<file path="config.mk">
export PLATFORM = ihp-sg13g2
export DESIGN_NAME = intr_ctrl_flat
export DESIGN_NICKNAME = d
export VERILOG_FILES = /design/src/rtl/intr_pkg.sv /design/src/rtl/intr_ctrl_if.sv /design/src/rtl/irq_sync.sv /design/src/rtl/intr_ctrl.sv /design/src/flat_wrapper.sv
export SDC_FILE = /design/constraint.sdc
export NUM_CORES = 1
export LEC_CHECK = 0
export ABC_AREA = 1
export BUFFER_PORTS_ARGS = -buffer_cell sg13g2_buf_2
export CORE_AREA = 25 25 99 102
export DETAILED_ROUTE_END_ITERATION = 6
export DIE_AREA = 0 0 124 127
export GPL_ROUTABILITY_DRIVEN = 0
export GPL_TIMING_DRIVEN = 0
export PLACE_DENSITY = 0.82
export RECOVER_POWER = 100
export SLEW_MARGIN = 20
export SYNTH_ARGS = -nofsm -noshare
export SYNTH_HDL_FRONTEND = slang
export SYNTH_SLANG_ARGS = --single-unit
</file>
<file path="constraint.sdc">
create_clock -name clk -period 2.2 [get_ports clk]
set_input_delay 0.44 -clock clk [delete_from_list [all_inputs] [get_ports clk]]
set_output_delay 0.44 -clock clk [all_outputs]
set_load 0.05 [all_outputs]
</file>
<file path="src/rtl/intr_pkg.sv">
// Shared types and constants for the interrupt controller.
// Edge-triggered pending capture is selected with `INTR_EDGE_EN`; level capture otherwise.
package intr_pkg;

  localparam int unsigned MAX_IRQ = 16;
  localparam int unsigned DATA_W  = 16;
  localparam int unsigned ID_W    = 4;
  localparam int unsigned ADDR_W  = 2;
  localparam int unsigned ST_W    = 2;

  typedef enum logic [ST_W-1:0] {
    ST_IDLE = 2'd0,
    ST_REQ  = 2'd1,
    ST_SVC  = 2'd2
  } intr_state_e;

  localparam logic [ADDR_W-1:0] INTR_IMR  = 2'd0;
  localparam logic [ADDR_W-1:0] INTR_IPR  = 2'd1;
  localparam logic [ADDR_W-1:0] INTR_STAT = 2'd2;

  localparam int unsigned PSR_IE_BIT = 3;

endpackage

</file>
<file path="src/rtl/intr_ctrl_if.sv">
// Core handshake and register port of the interrupt controller.
interface intr_ctrl_if;
  import intr_pkg::*;

  logic [DATA_W-1:0] psr;
  logic              rfi;
  logic              intr_ack;
  logic              intr_req;
  logic [ID_W-1:0]   intr_id;
  logic              intr_take;
  logic              reg_wen;
  logic [ADDR_W-1:0] reg_addr;
  logic [DATA_W-1:0] reg_wdata;
  logic [DATA_W-1:0] reg_rdata;

  modport master (
    input  psr, rfi, intr_ack, reg_wen, reg_addr, reg_wdata,
    output intr_req, intr_id, intr_take, reg_rdata
  );

  modport slave (
    output psr, rfi, intr_ack, reg_wen, reg_addr, reg_wdata,
    input  intr_req, intr_id, intr_take, reg_rdata
  );

endinterface

</file>
<file path="src/rtl/irq_sync.sv">
// Parameterised-width two-flop synchroniser for asynchronous device lines.
module irq_sync #(
  parameter int unsigned W = 8
) (
  input  logic         clk,
  input  logic         rst_n,
  input  logic [W-1:0] d,
  output logic [W-1:0] q
);

  logic [W-1:0] meta;

  always_ff @(posedge clk) begin
    if (!rst_n) begin
      meta <= '0;
      q    <= '0;
    end else begin
      meta <= d;
      q    <= meta;
    end
  end

endmodule

</file>
<file path="src/rtl/intr_ctrl.sv">
// Prioritised interrupt controller: sync, pending capture, arbitration and request FSM.
// Build with `INTR_EDGE_EN` for rising-edge pending bits (W1C, cleared on accept).
module intr_ctrl
  import intr_pkg::*;
#(
  parameter int unsigned NUM_IRQ = 8
) (
  input  logic               clk,
  input  logic               rst_n,
  input  logic [NUM_IRQ-1:0] irq_in,
  intr_ctrl_if.master        bus
);

  localparam logic [ST_W-1:0] S_IDLE = ST_IDLE;
  localparam logic [ST_W-1:0] S_REQ  = ST_REQ;
  localparam logic [ST_W-1:0] S_SVC  = ST_SVC;

  logic [NUM_IRQ-1:0] sync;
  logic [NUM_IRQ-1:0] imr;
  logic [NUM_IRQ-1:0] pend;
  logic [NUM_IRQ-1:0] elig;
  logic [MAX_IRQ-1:0] elig_wide;
  logic [ID_W-1:0]    win;
  logic [ST_W-1:0]    state, state_nx;
  logic [ID_W-1:0]    id, id_nx;
  logic               take, take_nx;
  logic               ie;
  logic               unused_bits;

  // Lowest index wins.
  function automatic logic [ID_W-1:0] prio_enc(input logic [MAX_IRQ-1:0] v);
    logic [ID_W-1:0] r;
    r = '0;
    for (int i = MAX_IRQ - 1; i >= 0; i--) begin
      if (v[i]) r = ID_W'(i);
    end
    return r;
  endfunction

  irq_sync #(.W(NUM_IRQ)) u_sync (
    .clk   (clk),
    .rst_n (rst_n),
    .d     (irq_in),
    .q     (sync)
  );

  assign ie          = bus.psr[PSR_IE_BIT];
  assign unused_bits = ^{bus.psr, bus.reg_wdata};

  always_ff @(posedge clk) begin
    if (!rst_n) begin
      imr <= '0;
    end else if (bus.reg_wen && bus.reg_addr == INTR_IMR) begin
      imr <= bus.reg_wdata[NUM_IRQ-1:0];
    end
  end

`ifdef INTR_EDGE_EN
  logic [NUM_IRQ-1:0] sync_d;
  logic [NUM_IRQ-1:0] rise;
  logic [NUM_IRQ-1:0] w1c;
  logic [NUM_IRQ-1:0] ack_clr;

  assign rise    = sync & ~sync_d;
  assign w1c     = (bus.reg_wen && bus.reg_addr == INTR_IPR) ? bus.reg_wdata[NUM_IRQ-1:0] : '0;
  assign ack_clr = take_nx ? (NUM_IRQ'(1) << id) : '0;

  // A fresh edge beats both software W1C and the accept clear.
  always_ff @(posedge clk) begin
    if (!rst_n) begin
      sync_d <= '0;
      pend   <= '0;
    end else begin
      sync_d <= sync;
      pend   <= (pend & ~(w1c | ack_clr)) | rise;
    end
  end
`else
  assign pend = sync;
`endif

  assign elig      = ie ? (pend & imr) : '0;
  assign elig_wide = MAX_IRQ'(elig);
  assign win       = prio_enc(elig_wide);

  always_ff @(posedge clk) begin
    if (!rst_n) begin
      state <= S_IDLE;
      id    <= '0;
      take  <= 1'b0;
    end else begin
      state <= state_nx;
      id    <= id_nx;
      take  <= take_nx;
    end
  end

  // Request id is frozen once latched; no nesting while in service.
  always_comb begin
    state_nx = state;
    id_nx    = id;
    take_nx  = 1'b0;
    case (state)
      S_IDLE: begin
        if (|elig) begin
          state_nx = S_REQ;
          id_nx    = win;
        end
      end
      S_REQ: begin
        if (bus.intr_ack) begin
          state_nx = S_SVC;
          take_nx  = 1'b1;
        end else if (!elig_wide[id]) begin
          state_nx = S_IDLE;
        end
      end
      S_SVC: begin
        if (bus.rfi) state_nx = S_IDLE;
      end
      default: state_nx = S_IDLE;
    endcase
  end

  assign bus.intr_req  = (state == S_REQ);
  assign bus.intr_id   = id;
  assign bus.intr_take = take;

  always_comb begin
    bus.reg_rdata = '0;
    case (bus.reg_addr)
      INTR_IMR:  bus.reg_rdata = DATA_W'(imr);
      INTR_IPR:  bus.reg_rdata = DATA_W'(pend);
      INTR_STAT: bus.reg_rdata = {8'h00, id, 2'b00, state};
      default:   bus.reg_rdata = '0;
    endcase
  end

endmodule

</file>
<file path="src/flat_wrapper.sv">
// flat-port wrapper written by rule: the top's interface ports become plain ports
module intr_ctrl_flat import intr_pkg::*;
#(
  parameter int unsigned NUM_IRQ = 8
)
  (clk, rst_n, irq_in, bus_psr, bus_rfi, bus_intr_ack, bus_reg_wen, bus_reg_addr, bus_reg_wdata, bus_intr_req, bus_intr_id, bus_intr_take, bus_reg_rdata);
  intr_ctrl_if bus_i ();
  input  logic clk;
  input  logic rst_n;
  input  logic [NUM_IRQ-1:0] irq_in;
  input wire logic [$bits(bus_i.psr)-1:0] bus_psr;
  input wire logic [$bits(bus_i.rfi)-1:0] bus_rfi;
  input wire logic [$bits(bus_i.intr_ack)-1:0] bus_intr_ack;
  input wire logic [$bits(bus_i.reg_wen)-1:0] bus_reg_wen;
  input wire logic [$bits(bus_i.reg_addr)-1:0] bus_reg_addr;
  input wire logic [$bits(bus_i.reg_wdata)-1:0] bus_reg_wdata;
  output wire logic [$bits(bus_i.intr_req)-1:0] bus_intr_req;
  output wire logic [$bits(bus_i.intr_id)-1:0] bus_intr_id;
  output wire logic [$bits(bus_i.intr_take)-1:0] bus_intr_take;
  output wire logic [$bits(bus_i.reg_rdata)-1:0] bus_reg_rdata;
  assign bus_i.psr = bus_psr;
  assign bus_i.rfi = bus_rfi;
  assign bus_i.intr_ack = bus_intr_ack;
  assign bus_i.reg_wen = bus_reg_wen;
  assign bus_i.reg_addr = bus_reg_addr;
  assign bus_i.reg_wdata = bus_reg_wdata;
  assign bus_intr_req = bus_i.intr_req;
  assign bus_intr_id = bus_i.intr_id;
  assign bus_intr_take = bus_i.intr_take;
  assign bus_reg_rdata = bus_i.reg_rdata;
  intr_ctrl #(.NUM_IRQ(NUM_IRQ)) u_core (.clk(clk), .rst_n(rst_n), .irq_in(irq_in), .bus(bus_i));
endmodule
</file>
==> impl_metrics.tcl, run 1 <==
set metrics [dict create \
    status "completed" \
    rr_startpoint "u_core.imr[1]$_SDFFE_PN0P_" \
    fin_util_pct 66.4 \
    nWellTaps 0 \
    crit_path_end "bus_reg_rdata[3]" \
    drt_wl_total_um 5410 \
    critical_path.slowest_cell "buf_1" \
    setup-violations-final 0 \
    antenna_found_initial 0 \
    period_share_pct 77.4 \
    n_antenna_cell 0 \
    worstSetupStartpointType "input port" \
    timing.fmax_ghz 0.587 \
    first_iter_violations 83 \
    wl_per_cell_um 18.8 \
    clock_sinks 30 \
    skew_ns 0.00355 \
    slowest_delay_ns 0.23 \
    power.internal_uw 944 \
    grt.total_usage_pct 5.02 \
    p_switching_uw 204 \
    critPathKind "in -> out" \
    syn-instance-count 200 \
    min_period_ns 1.70 \
    critical_path_required_ns 1.76 \
    maxCapViolCount 0 \
    p_leak_nw 118 \
    die_area_um2 15700 \
    fin_cells 288 \
    critical_path.max_fanout 6 \
    p_seq_share_pct 67.3 \
    vias_per_cell 4.58 \
    nFillCells 317 \
    slew_viol_final 0 \
    rsz0062_at_grt "no" \
    ys_ff_latch 30 \
    area_delta_synth_final_pct 24.4 \
    cts_hold_buf 0 \
    tns_ns 0 \
    p_comb_share_pct 8.6 \
    cts_setup_buffers 0 \
    worstMarginPinSlew_ns 0.241 \
    yosysSeqAreaShare_pct 52.2 \
    rrSetupSlack_ns 1.17 \
    synth.most_common_cell "nand2_1" \
    critPathLaunch "bus_reg_addr[0]" \
    worstSetupEndpointType "output pin" \
    netlist-cell-type-count 17 \
    io_buffer_count 34 \
    avgSynthCellArea_um2 14.1 \
    grt_pass1_vias 1404 \
    drv_fanout 0 \
    p_per_area_nw_per_um2 328 \
    clk_latency_ns 0.21 \
    grt_max_degree 9 \
    yosys-top-cells-area "dfrbpq_1 52%, nand2_1 13%, nand3_1 7.7%, inv_1 6.6%, a21oi_1 4.5%" \
    vias 1319 \
    cpMostUsedCell "inv_1" \
    yosysTopAreaCellShare_pct 52.2 \
    yosys_most_used_dff "dfrbpq_1" \
    ys_warn_count 1 \
    cts_buffers 9 \
    die_x_um 124 \
    globalRouteOverflowTotal 0 \
    hpwl_um 4470 \
    synth_top_cell_by_area "dfrbpq_1" \
    max_slew_margin_pct 90.4 \
    clockBufferDepth 2 \
    ant_nets 0 \
    drc 0 \
    dp_cells 277 \
    core-area_um2 5270 \
    dieHeight_um 127 \
    cts_resized 0 \
    htree_levels 3 \
    hold_viol_final 0 \
    ir_worst_vdd_v 0.00405 \
    firstDrtPassIters 4 \
    switching_share_pct 17.7 \
    ios 69 \
    layout-drive-gt1-share_pct 11.1 \
    num_rows 19 \
    grt_pass1_wl_um 8580 \
    crit_arrival_ns 1.26 \
    ff2ff_path_depth 8 \
    cts_tree "done" \
    yosys-top-cells-count "51 x nand2_1, 34 x inv_1, 30 x dfrbpq_1" \
    clk_pin_slew_ns 0.04 \
    initial_core_util_pct 53.4 \
    path_cells "buf_2, inv_1, nor2_1, inv_1, o21ai_1, buf_1" \
    cts_root_buf "buf_4" \
    layout.nets 335 \
    r2r-end "u_core.bus.intr_id[0]$_SDFFE_PN0P_" \
    min_path_type "reg -> reg" \
    synth_area_um2 2810 \
    power_frac_clock_pct 24.1 \
]
## state kept, by name (all words and copies together) (netlist names)
signal and count:
u_core.bus.intr_id 3, u_core.bus.intr_take 1, u_core.imr 8, u_core.state 2
u_core.u_sync.meta 8, u_core.u_sync.q 8
## final cells by class
cell class	instances	area (um^2)	area share [%]
multi-input combinational	119	987	28.2
sequential	30	1470	42.0
inverter	35	191	5.44
buffer	14	102	2.90
clock buffer	9	131	3.73
clock inverter	2	10.9	0.311
timing repair buffer	40	327	9.33
tie	39	283	8.09
## power by group through the flow
| stage | Combinational, mW | Sequential (mW) | Clock, mW |
|---|---|---|---|
| finish | 0.0990 | 0.773 | 0.276 |
| global route | 0.111 | 0.774 | 0.309 |
| CTS | 0.103 | 0.773 | 0.284 |
| detailed placement | 0.103 | 0.780 | 0 |
| global placement | 0.0988 | 0.779 | 0 |
| floorplan | 0.0676 | 0.781 | 0 |
## worst max-delay path: cells and delay by family
family	cells	cell delay, ns
AO/OA/AOI/OAI	1	0.12
buffers and inverters	4	0.48
AND/OR/NAND/NOR	1	0.21
## cells by family (layout without fill, tap and decap cells)
kind of cell           after synthesis  after routing  share of synthesized area (%)
buffers and inverters               49            100                           11.7
DFF                                 30             30                           52.2
AOI/OAI and AO/OA                   28             28                           9.03
and+or+nand+nor                     91             91                           26.6
other                                2             39                          0.516
## stage by stage
| step | hold WS, ns | setup slack, ns | instance area, um^2 | power (mW) |
|---|---|---|---|---|
| after global placement | 0.244 | 0.571 | 3390 | 0.878 |
| after floorplan | 0.241 | 0.619 | 3080 | 0.849 |
| after CTS | 0.256 | 0.555 | 3580 | 1.16 |
| final | 0.254 | 0.498 | 3500 | 1.15 |
| after global routing | 0.270 | 0.424 | 3500 | 1.19 |
| after detailed placement | 0.246 | 0.554 | 3430 | 0.883 |
## how the worst min path moves through the flow
stage / startpoint / to / slack, ns / cells after the start
after floorplan: u_core.u_sync.meta[0]$_SDFF_PN0_ / u_core.u_sync.q[0]$_SDFF_PN0_ / 0.24 / 2
after global placement: u_core.u_sync.meta[0]$_SDFF_PN0_ / u_core.u_sync.q[0]$_SDFF_PN0_ / 0.24 / 2
after detailed placement: u_core.u_sync.meta[1]$_SDFF_PN0_ / u_core.u_sync.q[1]$_SDFF_PN0_ / 0.25 / 2
after CTS: u_core.u_sync.meta[2]$_SDFF_PN0_ / u_core.u_sync.q[2]$_SDFF_PN0_ / 0.26 / 2
after global routing: u_core.u_sync.meta[1]$_SDFF_PN0_ / u_core.u_sync.q[1]$_SDFF_PN0_ / 0.27 / 2
final: u_core.u_sync.meta[2]$_SDFF_PN0_ / u_core.u_sync.q[2]$_SDFF_PN0_ / 0.25 / 2
## per-layer routing
metal   share of wire [%]  GRT usage (%)  wire length (um)
Metal4                1.9          0.179               105
Metal3                 43           7.60              2320
Metal5                  0              0                 0
Metal2                 55           13.0              2990
## layout by cell type, fill, tap and decap left out
cell type / n
tielo: 9
nand3b_1: 3
o21ai_1: 14
tiehi: 30
dfrbpq_1: 30
nor2_1: 7
buf_1: 34
nand2_2: 2
inv_1: 37
buf_4: 9
nand3_1: 24
nor3_1: 1
a21oi_1: 14
nand2_1: 53
buf_2: 20
nor2_2: 1
(Power assumes the default switching activity.)
==> inputs of run 2 (changes only) <==
Settings changed: ABC_AREA 1 to 0, CORE_AREA 25 25 99 102 to 25 25 105 108, DIE_AREA 0 0 124 127 to 0 0 130 133, PLACE_DENSITY 0.82 to 0.72.
Clock period 2.2 ns to 1.4 ns, I/O delays scaled along.
==> impl_metrics.tcl, run 2 <==
set metrics [dict create \
    initial_core_util_pct 42.9 \
    period_share_pct 93.3 \
    max_slew_margin_pct 83.0 \
    yosysTopAreaCellShare_pct 54.5 \
    firstDrtPassIters 4 \
    vias_per_cell 4.74 \
    p_comb_share_pct 7.9 \
    hold_viol_final 0 \
    yosysSeqAreaShare_pct 54.5 \
    globalRouteOverflowTotal 0 \
    num_rows 21 \
    netlist-cell-type-count 22 \
    ant_nets 0 \
    drv_fanout 0 \
    skew_ns 0.00444 \
    cts_buffers 9 \
    area_delta_synth_final_pct 27.8 \
    nWellTaps 0 \
    synth.most_common_cell "dfrbpq_1" \
    die_area_um2 17300 \
    power_frac_clock_pct 24.9 \
    yosys-top-cells-area "dfrbpq_1 54%, nand2_1 6.7%, a21oi_1 6.4%, and2_1 6.1%, nand2b_1 4.4%" \
    ff_latch_area_um2 1470 \
    hpwl_um 4490 \
    worstMarginPinSlew_ns 0.426 \
    dp_cells 242 \
    maxCapViolCount 0 \
    layout.nets 300 \
    p_seq_share_pct 67.2 \
    critical_path_required_ns 1.12 \
    nFillCells 391 \
    avgSynthCellArea_um2 16.5 \
    grt_pass1_wl_um 8150 \
    tns_ns 0 \
    top_regs "u_core.imr x8, u_core.u_sync.meta x8, u_core.u_sync.q x8" \
    io_buffer_count 35 \
    syn-instance-count 164 \
    die_x_um 130 \
    multi_input_area_um2 1070 \
    synth_top_cell_by_area "dfrbpq_1" \
    crit_arrival_ns 1.03 \
    critical_path.max_fanout 8 \
    switching_share_pct 17.1 \
    ios 69 \
    p_leak_nw 185 \
    ir_worst_vdd_v 0.0133 \
    min_path_type "in -> reg" \
    yosys-top-cells-count "30 x dfrbpq_1, 25 x nand2_1, 19 x a21oi_1" \
    worstSetupStartpointType "input port" \
    worstSetupEndpointType "output pin" \
    clock_sinks 30 \
    grt_max_degree 9 \
    ys_ff_latch 30 \
    hold_depth 2 \
    vias 1200 \
    core-area_um2 6290 \
    first_iter_violations 65 \
    min_period_ns 1.31 \
    p_switching_uw 306 \
    grt.total_usage_pct 4.54 \
    layout-drive-gt1-share_pct 15.8 \
    synth_area_um2 2700 \
    drc 0 \
    p_per_area_nw_per_um2 519 \
    cts_hold_buf 0 \
    htree_levels 3 \
    power.internal_mw 1.48 \
    slew_viol_final 0 \
    ys_warn_count 1 \
    n_antenna_cell 0 \
    clockBufferDepth 2 \
    layout_common_cells "30 x dfrbpq_1, 30 x tiehi, 29 x buf_1" \
    setup-violations-final 0 \
    clk_latency_ns 0.22 \
    wl_per_cell_um 21.5 \
    dieHeight_um 133 \
    clk_pin_slew_ns 0.04 \
    ff2ff_path_depth 5 \
    antenna_found_initial 0 \
    cts_root_buf "buf_4" \
    critPathKind "in -> out" \
    grt_pass1_vias 1216 \
    timing.fmax_ghz 0.765 \
    cts_tree "done" \
    status "completed" \
    fin_cells 253 \
    yosys_most_used_dff "dfrbpq_1" \
    drt_wl_total_um 5430 \
    rsz0062_at_grt "no" \
]
==> run 2: final timing paths <==
| kind | startpoint | end | slack [ns] |
|---|---|---|---|
| hold reg to reg | u_core.u_sync.meta[0]$_SDFF_PN0_ | u_core.u_sync.q[0]$_SDFF_PN0_ | 0.26 |
| hold / removal | irq_in[1] | u_core.u_sync.meta[1]$_SDFF_PN0_ | 0.21 |
| setup / recovery | bus_reg_addr[0] | bus_reg_rdata[7] | 0.09 |
| setup reg to reg | u_core.imr[3]$_SDFFE_PN0P_ | u_core.bus.intr_id[0]$_SDFFE_PN0P_ | 0.38 |
==> run 2: power by group through the flow <==
stage / combinational (mW) / clock (mW) / sequential (mW)
5_1_grt: 0.158 / 0.499 / 1.20
3_3_place_gp: 0.135 / 0 / 1.21
4_1_cts: 0.141 / 0.463 / 1.20
3_5_place_dp: 0.141 / 0 / 1.21
6_report: 0.141 / 0.445 / 1.20
2_1_floorplan: 0.0947 / 0 / 1.21
==> run 2: area by class of cell <==
class,instances,share of cell area [%]
sequential,30,42.6
timing repair buffer,41,10.1
multi-input combinational,112,31.1
tie,39,8.21
inverter,5,0.789
clock inverter,2,0.316
buffer,15,3.16
clock buffer,9,3.79
==> run 2: cell families (layout without fill, tap and decap cells) <==
| kind of cell | after synthesis | in the layout | synth area share [%] |
|---|---|---|---|
| compound gates | 33 | 33 | 11.9 |
| flops | 30 | 30 | 54.5 |
| mux | 2 | 2 | 2.82 |
| other cells | 2 | 39 | 0.538 |
| buf+inv | 20 | 72 | 5.04 |
| simple gates | 77 | 77 | 25.2 |
==> run 2: repair_timing <==
action	in CTS	in global routing
endpoints found under the setup margin	0	3
setup buffers	0	0
hold endpoints to repair	0	0
gates resized for setup	0	1
==> run 2: worst max-delay path: stages <==
cell     delay [ns]
buf_1          0.08
buf_1          0.11
buf_1          0.18
nand2_1        0.08
a21oi_1        0.07
buf_1          0.23
==> run 2: routing by layer <==
layer | vias up | routed length (um) | track usage [%]
Metal1 | 700 | - | -
Metal2 | 480 | 3130 | 12.5
Metal3 | 20 | 2210 | 6.46
Metal4 | 0 | 89 | 0
Metal5 | - | 0 | 0
==> run 2: stage by stage <==
step	hold slack [ns]	utilization [%]	setup WS [ns]	instance area, um^2	power (mW)
finish	0.210	54.8	0.0932	3450	1.79
global placement	0.250	52.2	0.122	3280	1.35
global route	0.194	54.8	0.0278	3450	1.86
CTS	0.201	55.2	0.0442	3470	1.81
detailed placement	0.251	52.9	0.0466	3330	1.36
floorplan	0.249	-	0.190	2970	1.31
==> inputs of run 3 (changes only) <==
Settings changed: CORE_AREA 25 25 105 108 to 25 25 97 117, DIE_AREA 0 0 130 133 to 0 0 122 142, SKIP_LAST_GASP from default to 1.
==> impl_metrics.tcl, run 3 (synthesized netlist as in run 2, its figures left out) <==
set metrics [dict create \
    status "completed" \
    skew_ns 0.00572 \
    rr_startpoint "u_core.imr[3]$_SDFFE_PN0P_" \
    layout-drive-gt1-share_pct 15.4 \
    top_regs "u_core.imr x8, u_core.u_sync.meta x8, u_core.u_sync.q x8" \
    clock_sinks 30 \
    critical_path_required_ns 1.12 \
    wl_per_cell_um 21.1 \
    max_slew_margin_pct 86.9 \
    cts_tree "done" \
    vias 1187 \
    slowest_delay_ns 0.18 \
    timing.fmax_ghz 0.771 \
    min_path_type "in -> reg" \
    globalRouteOverflowTotal 0 \
    min_period_ns 1.30 \
    dieHeight_um 142 \
    initial_core_util_pct 43.4 \
    worstSetupStartpointType "input port" \
    die_area_um2 17300 \
    maxCapViolCount 0 \
    drt_wl_total_um 5340 \
    worstSetupEndpointType "output pin" \
    clk_pin_slew_ns 0.04 \
    drv_fanout 0 \
    grt_pass1_wl_um 8150 \
    area_delta_synth_final_pct 27.7 \
    slew_viol_final 0 \
    cts_hold_buf 0 \
    clockBufferDepth 2 \
    num_rows 23 \
    n_antenna_cell 0 \
    worstMarginPinSlew_ns 0.329 \
    grt.total_usage_pct 4.65 \
    core-area_um2 6220 \
    crit_arrival_ns 1.02 \
    layout.nets 300 \
    cts_buffers 9 \
    firstDrtPassIters 4 \
    path_cells "buf_2, buf_1, buf_1, a21oi_1, o21ai_1, buf_2" \
    first_iter_violations 40 \
    io_buffer_count 35 \
    die_x_um 122 \
    nFillCells 359 \
    nWellTaps 0 \
    min-delay-start "irq_in[7]" \
    drc 0 \
    ios 69 \
    grt_pass1_vias 1230 \
    tns_ns 0 \
    critical_path.slowest_cell "buf_2" \
    htree_levels 3 \
    hold_viol_final 0 \
    cts_root_buf "buf_4" \
    stdcell_area_um2 3450 \
    p_per_area_nw_per_um2 519 \
    cts_setup_buffers 0 \
    grt_max_degree 9 \
    p_leak_nw 186 \
    place_area_um2 3330 \
    critPathKind "in -> out" \
    setup-violations-final 0 \
    critical_path.max_fanout 8 \
    clk_latency_ns 0.22 \
    hpwl_um 4380 \
    cts_resized 0 \
    vias_per_cell 4.69 \
    ir_worst_vdd_v 0.00969 \
    layout_common_cells "30 x buf_1, 30 x dfrbpq_1, 30 x tiehi" \
    ant_nets 0 \
    critPathLaunch "bus_reg_addr[1]" \
    rsz0062_at_grt "no" \
    period_share_pct 92.7 \
    antenna_found_initial 0 \
]
[run 3: cell types whose count changed in the layout (fill, tap and decap cells not counted)]
cell   before  now
buf_2      27   26
buf_1      29   30
[run 3: power breakdown]
group	internal (mW)	switching (mW)
registers	1.19	0.0121
logic	0.0520	0.0875
clock network	0.239	0.208
total	1.48	0.308
[run 3: layer usage]
layer	wire [um]	up-vias	track usage, %
Metal1	-	698	-
Metal2	3110	467	12.2
Metal3	2120	22	6.99
Metal4	116	0	0
Metal5	0	-	0
[run 3: worst max-delay path: cells and delay by family]
| kind | cells | cell delay [ns] |
|---|---|---|
| buf+inv | 4 | 0.51 |
| compound gates | 2 | 0.22 |
[run 3: worst paths after layout]
check	endpoint	slack [ns]	cells after the start
worst max-delay path	bus_reg_rdata[6]	0.10	6
worst min-delay path	u_core.u_sync.meta[7]$_SDFF_PN0_	0.21	2
worst max register to register	u_core.bus.intr_id[0]$_SDFFE_PN0P_	0.40	5
worst min register to register	u_core.u_sync.q[1]$_SDFF_PN0_	0.26	1
[run 3: layout make-up]
| type | instances | area [um^2] | area share [%] |
|---|---|---|---|
| buffer | 15 | 109 | 3.16 |
| clock buffer | 9 | 131 | 3.79 |
| clock inverter | 2 | 10.9 | 0.316 |
| inverter | 5 | 27.2 | 0.790 |
| multi-input combinational | 112 | 1070 | 31.1 |
| sequential | 30 | 1470 | 42.7 |
| tie | 39 | 283 | 8.21 |
| timing repair buffer | 41 | 345 | 10.0 |
[run 3: per-stage QoR]
step                setup slack [ns]  hold slack [ns]  util, %  total power, mW  instances
floorplan                      0.190            0.249        -             1.31        201
global placement               0.140            0.250     52.8             1.35        236
detailed placement            0.0793            0.251     53.5             1.35        242
CTS                           0.0780            0.199     55.8             1.81        253
global route                  0.0218            0.189     55.4             1.87        253
finish                         0.102            0.214     55.4             1.79        253
